[src/rtl/gray_fifo_ctrl.sv]
// Single-clock FIFO controller driving an external 1-cycle-latency SDP RAM via Gray pointers,
// with a 2-entry first-word-fall-through output skid buffer and occupancy flags.
module gray_fifo_ctrl #(
  parameter int DATA_WIDTH   = 8,
  parameter int ADDR_WIDTH   = 4,
  parameter int AFULL_THRESH = 12
) (
  input  logic                  clk,
  input  logic                  resetn,
  input  logic                  flush,
  input  logic                  wr_valid,
  output logic                  wr_ready,
  input  logic [DATA_WIDTH-1:0] wr_data,
  output logic                  rd_valid,
  input  logic                  rd_ready,
  output logic [DATA_WIDTH-1:0] rd_data,
  output logic                  mem_we,
  output logic [ADDR_WIDTH-1:0] mem_waddr,
  output logic [DATA_WIDTH-1:0] mem_wdata,
  output logic                  mem_re,
  output logic [ADDR_WIDTH-1:0] mem_raddr,
  input  logic [DATA_WIDTH-1:0] mem_rdata,
  output logic [ADDR_WIDTH:0]   wr_ptr_gray,
  output logic [ADDR_WIDTH:0]   rd_ptr_gray,
  output logic [ADDR_WIDTH+1:0] level,
  output logic                  full,
  output logic                  empty,
  output logic                  almost_full
);
  localparam int PW = ADDR_WIDTH + 1;
  localparam int LW = ADDR_WIDTH + 2;

  logic [PW-1:0]         wr_bin, rd_bin, wr_bin_nxt, rd_bin_nxt;
  logic                  pend;
  logic [1:0]            skid_cnt;
  logic                  skid_head;
  logic                  skid_tail;
  logic [DATA_WIDTH-1:0] skid_mem [2];
  logic                  ram_empty;
  logic                  wr_fire, rd_fire, rd_issue;
  logic [2:0]            skid_after;

  assign ram_empty = (wr_ptr_gray == rd_ptr_gray);
  assign full      = (wr_ptr_gray == {~rd_ptr_gray[PW-1:PW-2], rd_ptr_gray[PW-3:0]});
  assign wr_ready  = ~full;

  // Flush and reset both suppress RAM traffic in the cycle they are asserted.
  assign wr_fire   = wr_valid & ~full & ~flush & resetn;
  assign mem_we    = wr_fire;
  assign mem_waddr = wr_bin[ADDR_WIDTH-1:0];
  assign mem_wdata = wr_fire ? wr_data : '0;

  assign rd_valid  = (skid_cnt != 2'd0);
  assign rd_data   = skid_mem[skid_head];
  assign rd_fire   = rd_valid & rd_ready;

  // Skid occupancy once the outstanding read lands and this cycle's pop retires.
  assign skid_after = {1'b0, skid_cnt} + {2'b0, pend} - {2'b0, rd_fire};
  assign rd_issue   = ~ram_empty & ~flush & resetn & (skid_after < 3'd2);
  assign mem_re     = rd_issue;
  assign mem_raddr  = rd_bin[ADDR_WIDTH-1:0];

  assign wr_bin_nxt = wr_bin + PW'(1);
  assign rd_bin_nxt = rd_bin + PW'(1);
  // A push only ever finds at most one resident entry, so the tail is the slot after the head.
  assign skid_tail  = skid_head ^ skid_cnt[0];

  assign empty       = (level == '0);
  assign almost_full = (level >= LW'(AFULL_THRESH));

  always_ff @(posedge clk) begin
    if (!resetn || flush) begin
      wr_bin      <= '0;
      rd_bin      <= '0;
      wr_ptr_gray <= '0;
      rd_ptr_gray <= '0;
      pend        <= 1'b0;
      skid_cnt    <= 2'd0;
      skid_head   <= 1'b0;
      skid_mem[0] <= '0;
      skid_mem[1] <= '0;
      level       <= '0;
    end else begin
      if (wr_fire) begin
        wr_bin      <= wr_bin_nxt;
        wr_ptr_gray <= wr_bin_nxt ^ (wr_bin_nxt >> 1);
      end
      if (rd_issue) begin
        rd_bin      <= rd_bin_nxt;
        rd_ptr_gray <= rd_bin_nxt ^ (rd_bin_nxt >> 1);
      end
      pend      <= rd_issue;
      skid_cnt  <= skid_after[1:0];
      skid_head <= skid_head ^ rd_fire;
      if (pend) skid_mem[skid_tail] <= mem_rdata;
      level <= level + LW'(wr_fire) - LW'(rd_fire);
    end
  end
endmodule

[config.mk]
export PLATFORM = asap7
export DESIGN_NAME = gray_fifo_ctrl
export DESIGN_NICKNAME = d
export VERILOG_FILES = /design/src/rtl/gray_fifo_ctrl.sv
export SDC_FILE = /design/constraint.sdc
export NUM_CORES = 1
export LEC_CHECK = 0
export BUFFER_PORTS_ARGS = -buffer_cell BUFx2_ASAP7_75t_R
export CAP_MARGIN = 20
export CORE_ASPECT_RATIO = 0.5
export CORE_UTILIZATION = 58
export CORNER = BC
export DETAILED_ROUTE_END_ITERATION = 16
export GPL_TIMING_DRIVEN = 0
export HOLD_SLACK_MARGIN = 10.0
export PLACE_DENSITY_LB_ADDON = 0.25
export SLEW_MARGIN = 10
export SYNTH_ARGS = -nofsm -noshare
export SYNTH_HDL_FRONTEND = slang
export SYNTH_SLANG_ARGS = --single-unit
export TNS_END_PERCENT = 100
[constraint.sdc]
# times in ps, capacitances in fF
create_clock -name clk -period 430 [get_ports clk]
set_input_delay 64.5 -clock clk [delete_from_list [all_inputs] [get_ports clk]]
set_output_delay 64.5 -clock clk [all_outputs]
set_load 5 [all_outputs]
==> results of run 1 <==
[cell usage in the layout (no fill, tap or decap), drive strengths merged]
cell | synthesis | layout
OR4 | 1 | 1
AOI221 | 1 | 1
AND3 | 41 | 41
XNOR2 | 18 | 18
OR3 | 9 | 9
AND4 | 8 | 8
AO21 | 25 | 25
NAND2 | 19 | 19
OA21 | 14 | 14
NOR3 | 2 | 2
XOR2 | 7 | 7
NOR2 | 5 | 5
FA | 1 | 1
AOI21 | 1 | 1
AND2 | 16 | 16
OR2 | 2 | 2
INV | 49 | 51
DFFHQN | 44 | 44
OA211 | 6 | 6
OAI21 | 4 | 4
OR5 | 1 | 1
BUF | 15 | 87
[kinds of logic after synthesis]
group | after synthesis | share of synthesized area [%]
flip-flops | 44 | 36.36
AO/OA/AOI/OAI | 51 | 14.46
AND/OR/NAND/NOR | 104 | 27.19
adder cells (fa/ha/maj) | 1 | 0.5785
XOR/XNOR | 25 | 11.40
buffers and inverters | 64 | 10.00
[state kept, by name (all words and copies together), names as in the netlist]
signal / cells
level: 6
wr_ptr_gray: 4
skid_cnt: 2
skid_mem: 16
wr_bin: 5
rd_bin: 4
pend: 1
rd_ptr_gray: 5
skid_head: 1
[metal layers]
layer	global-route usage, %	up-vias	wire, um
M1	-	1076	-
M7	0	-	0
M4	2.970	57	59
M2	19.42	1377	259
M5	3.359	0	35
M3	18.16	157	343
M6	0	0	0
[Yosys cell counts (all sizes together)]
library cell and n:
AO21 25, OAI21 4, OR3 9, AND4 8
AND2 16, DFFHQN 44, OA211 6, NOR2 5
INV 49, AND3 41, XNOR2 18, NAND2 19
AOI221 1, XOR2 7, AOI21 1, OA21 14
OR2 2, OR4 1, FA 1, BUF 15
NOR3 2, OR5 1
[area by class of cell]
| type | count | area, um2 | share of cell area, % |
|---|---|---|---|
| inverters | 49 | 2.231 | 5.303 |
| flip-flops and latches | 44 | 12.83 | 30.50 |
| multi-input cells | 181 | 18.92 | 44.99 |
| clock inverters | 2 | 0.1750 | 0.4159 |
| repair buffers | 66 | 4.811 | 11.44 |
| plain buffers | 15 | 1.298 | 3.085 |
| well taps | 40 | 1.166 | 2.773 |
| clock buffers | 6 | 0.6269 | 1.490 |
[report_power, final]
part | internal (W) | leakage, nW | switching [W]
registers | 0.000156 | 7.25 | 0.00000131
clock network | 0.0000368 | 0.598 | 0.0000561
logic | 0.0000159 | 22.6 | 0.0000197
[worst max-delay path, stage by stage (launching register included)]
cell and delay (ps):
DFFHQNx1 51, XOR2x2 26, OR5x1 32, OA211x2 34, NAND2x2 21, INVx3 12, BUFx2 22
[how the worst max path moves through the flow]
| stage | depth (start not counted) | startpoint | end | slack [ps] |
|---|---|---|---|---|
| floorplan | 11 | rd_ptr_gray[4]$_SDFFE_PP0P_ | level[4]$_SDFF_PP0_ | 136 |
| global placement | 12 | flush | level[4]$_SDFF_PP0_ | 122 |
| detailed placement | 12 | flush | level[4]$_SDFF_PP0_ | 120 |
| CTS | 6 | rd_ptr_gray[4]$_SDFFE_PP0P_ | mem_re | 123 |
| global route | 6 | rd_ptr_gray[4]$_SDFFE_PP0P_ | mem_re | 117 |
| finish | 6 | rd_ptr_gray[4]$_SDFFE_PP0P_ | mem_re | 122 |
[stage by stage]
stage / cell area, um2 / utilization [%] / setup slack [ps] / hold slack (ps)
final: 42.06 / 71.06 / 121.6 / 32.99
after global placement: 41.26 / 69.70 / 122.0 / 49.18
after CTS: 42.06 / 71.06 / 122.9 / 32.94
after floorplan: 35.28 / - / 135.5 / 46.91
after detailed placement: 41.26 / 69.70 / 120.1 / 49.81
after global routing: 42.06 / 71.06 / 116.5 / 31.16
==> flow_metrics.tcl, run 1 <==
set metrics [dict create \
    dpl.hpwl_um 535.1 \
    gp_congestion 0.5278 \
    ir_drop_mv 4.566 \
    outcome "finished, final reports clean" \
    route.detailed.drc 0 \
    ys_seq_elements 44 \
    viasPerCell 6.618 \
    grt_max_degree 15 \
    r2r_end "level[4]$_SDFF_PP0_" \
    rr_startpoint "rd_ptr_gray[4]$_SDFFE_PP0P_" \
    hold_viol_final 0 \
    start_util_pct 59.61 \
    drive_gt1_share_pct 43.25 \
    worstPathArrival_ps 244 \
    layout.nets 384 \
    slew_headroom_pct 82.56 \
    finalSetupViolCount 0 \
    synth_area_leaders "DFFHQNx1 (36%), AND3x1 (9.7%), XNOR2x2 (7.7%)" \
    total_power_w 0.0002857 \
    fp.dieW_um 13.03 \
    start_kind "flip-flop" \
    n_fill_cell 322 \
    synth-seq-area-share_pct 36.36 \
    crit_type "reg -> out" \
    detail-route-antenna-nets 0 \
    cts.sinks 44 \
    ios 68 \
    leakagePower_nw 30.47 \
    synth_top_cell_by_area "DFFHQNx1" \
    slew_violations 0 \
    synthCells 289 \
    grt_pass1_wl_um 1142 \
    syn_nets 311 \
    die_h_um 7.515 \
    num_vias 2667 \
    min_path_cells 2 \
    post-cts-setup-buffers 0 \
    place_inst 395 \
    worstHoldStart "mem_rdata[5]" \
    cts_hold_buf 0 \
    synth.avg_cell_area_um2 0.1221 \
    hold_end "skid_mem[0][5]$_SDFFCE_PN0P_" \
    synth.distinct_cells 31 \
    cts_tree "done" \
    groute.usage.overall_pct 8.982 \
    io_buffers 66 \
    yosysWarnings 1 \
    syn-cell-area_um2 35.28 \
    diodes 0 \
    worst_slew_pin_slew_ps 55.80 \
    fin_crit_sh_pct 71.73 \
    cts_root_buf "BUFx4" \
    cts_buffers 5 \
    wl_per_cell_um 1.730 \
    p_per_area_nw_per_um2 6791 \
    r2r_slack_ps 135 \
    die-area_um2 97.92 \
    rsz0062_at_grt "no" \
    rr_worst_depth 11 \
    coreArea_um2 59.19 \
    overflow 0 \
    htreeDepth 2 \
    finalClockSkew_ps 2.826 \
    layoutNonFillerInstCount 403 \
    required_ps 366 \
    area_growth_syn_to_layout_pct 19.21 \
    clock.fmax_mhz 3242 \
    cts_resized 0 \
    path_max_fanout 7 \
    grt_pass1_vias 2646 \
    drt_iter0_drc 70 \
    cts_buffer_depth 2 \
    timing.final.crit_period_ps 308.4 \
    fin_setup_tns_ps 0 \
    clock_latency_ps 44 \
    yosysTopAreaCellShare_pct 36.36 \
    dr.pass1.iters 4 \
    clk_pin_slew_ps 21 \
    drt_wl_total_um 697 \
    rows 20 \
    hold_path.class "in -> reg" \
    cp-end-kind "output pin" \
    maxCapViolations 0 \
]
Note: power is estimated with default switching activity, not from simulation.
==> inputs of run 2 (changes only) <==
- CORE_UTILIZATION: 58 -> 54
- clock period: 430 -> 290 ps (I/O delays scaled with it)
==> flow_metrics.tcl, run 2 (synthesis results as in run 1) <==
set metrics [dict create \
    outcome "finished, final reports clean" \
    path_max_fanout 9 \
    grt_pass1_vias 2593 \
    holdWs_ps 12.24 \
    start_kind "flip-flop" \
    clk_pin_slew_ps 22 \
    drive_gt1_share_pct 43.96 \
    worstPathArrival_ps 317 \
    timing.final.crit_period_ps 278.7 \
    diodes 0 \
    viasPerCell 6.629 \
    reg_top3 "skid_mem: 16 flops, level: 6 flops" \
    comb_power_share_pct 11.5 \
    final_common_cell "BUFx2" \
    place_inst 395 \
    slew_headroom_pct 82.81 \
    dr.pass1.iters 2 \
    leakagePower_nw 31.12 \
    hold_path.class "in -> reg" \
    layoutNonFillerInstCount 404 \
    rows 20 \
    finalSetupViolCount 0 \
    clock.fmax_mhz 3588 \
    ir_drop_mv 5.368 \
    crit_type "reg -> reg" \
    ios 68 \
    clock_latency_ps 44 \
    regMostFlops "skid_mem" \
    switching_power_w 0.0001169 \
    layout.nets 385 \
    max_stage_delay_ps 48 \
    p_int_w 0.0003475 \
    worst_slew_pin_slew_ps 55.00 \
    rsz0062_at_grt "no" \
    num_vias 2678 \
    power_frac_seq_pct 50.1 \
    htreeDepth 2 \
    mostFrequentLayoutCells "BUFx2 (79), INVx1 (46), DFFHQNx1 (43), AND3x1 (39), AO21x1 (25)" \
    grt_max_degree 16 \
    coreArea_um2 61.53 \
    cp-end-kind "flip-flop" \
    overflow 0 \
    p_per_area_nw_per_um2 10910 \
    finalClockSkew_ps 2.894 \
    grt_pass1_wl_um 1134 \
    groute.usage.overall_pct 8.447 \
    die_h_um 7.716 \
    n_fill_cell 331 \
    cts.sinks 44 \
    slew_violations 0 \
    crit_family "simple AND/OR/NAND/NOR gates" \
    sw_frac_of_total_pct 25.17 \
    fp.dieW_um 13.43 \
    drt_wl_total_um 708 \
    cts_hold_buf 0 \
    dpl.hpwl_um 552.1 \
    start_util_pct 57.35 \
    slowest_stage "DFFHQNx1" \
    worstPathCellList "XOR2x2 -> NOR3x1 -> AND3x4 -> INVx4 -> NAND2x2 -> INVx3 -> AND2x2 -> FAx1 -> AND4x1 -> AO21x1 -> XNOR2x2 -> AND2x2" \
    route.detailed.drc 0 \
    cts_tree "done" \
    cts_root_buf "BUFx4" \
    drt_iter0_drc 67 \
    detail-route-antenna-nets 0 \
    fin_setup_tns_ps 0 \
    die-area_um2 103.6 \
    path_common_cell "AND2x2" \
    cts_buffers 5 \
    p_clk_share_pct 38.3 \
    gp_congestion 0.5321 \
    area_growth_syn_to_layout_pct 20.66 \
    maxCapViolations 0 \
    path_buf_inv 2 \
    wl_per_cell_um 1.752 \
    cts_buffer_depth 2 \
    io_buffers 66 \
    required_ps 328 \
    fin_crit_sh_pct 96.11 \
    largest_reg_flops 16 \
    hold_viol_final 0 \
]
==> run 2: final cells by class <==
cell class	count	area, um2	area share, %
Clock inverter	2	0.1895	0.4452
Timing Repair Buffer	67	4.899	11.51
Sequential cell	44	12.85	30.17
Clock buffer	6	0.9477	2.226
Tap cell	40	1.166	2.740
Buffer	15	1.298	3.048
Multi-Input combinational cell	181	18.98	44.59
Inverter	49	2.245	5.274
==> run 2: power by group through the flow <==
stage	clock network [W]	registers (W)	logic, W
2_1_floorplan	0	0.000242	0.0000380
3_3_place_gp	0	0.000242	0.0000522
3_5_place_dp	0	0.000242	0.0000530
4_1_cts	0.000179	0.000233	0.0000531
5_1_grt	0.000186	0.000233	0.0000555
6_report	0.000178	0.000233	0.0000536
==> run 2: worst reg2reg max path, delay by kind of cell, from the launching register on <==
family,cells,stage delay [ps]
adders and majority gates,1,29
DFF,1,48
xor gates and xnor gates,2,46
buffers and inverters,2,25
and+or+nand+nor,6,113
AOI/OAI and AO/OA,1,13
==> run 2: what timing repair did <==
action,in CTS,in global routing
endpoints found under the setup margin,0,1
setup buffers,0,1
gates resized for setup,0,1
==> run 2: layer usage <==
layer	track usage (%)	vias up	wire length (um)
M3	17.57	157	348
M4	2.891	51	62
M5	2.494	0	37
M2	18.21	1392	260
M1	-	1078	-
M7	0	-	0
M6	0	0	0
==> run 2: path summary, 6_finish.rpt <==
kind                                     from                            to  slack (ps)  depth (start not counted)
setup reg to reg  rd_ptr_gray[2]$_SDFFE_PP0P_           level[4]$_SDFF_PP0_          11                         12
setup / recovery  rd_ptr_gray[2]$_SDFFE_PP0P_           level[4]$_SDFF_PP0_          11                         12
hold reg to reg           level[5]$_SDFF_PP0_           level[5]$_SDFF_PP0_          50                          2
hold / removal                   mem_rdata[4]  skid_mem[1][4]$_SDFFCE_PN0P_          12                          2
==> run 2: per-stage QoR <==
stage                     area [um2]  worst slack, ps  util [%]  total power, W
after CTS                      42.47            3.500     69.03       0.0004652
after global placement         41.33            10.84     67.18       0.0002944
after floorplan                35.36            13.74         -       0.0002800
after detailed placement       41.33            7.255     67.18       0.0002952
final                          42.57            11.27     69.19       0.0004644
after global routing           42.57            2.817     69.19       0.0004747
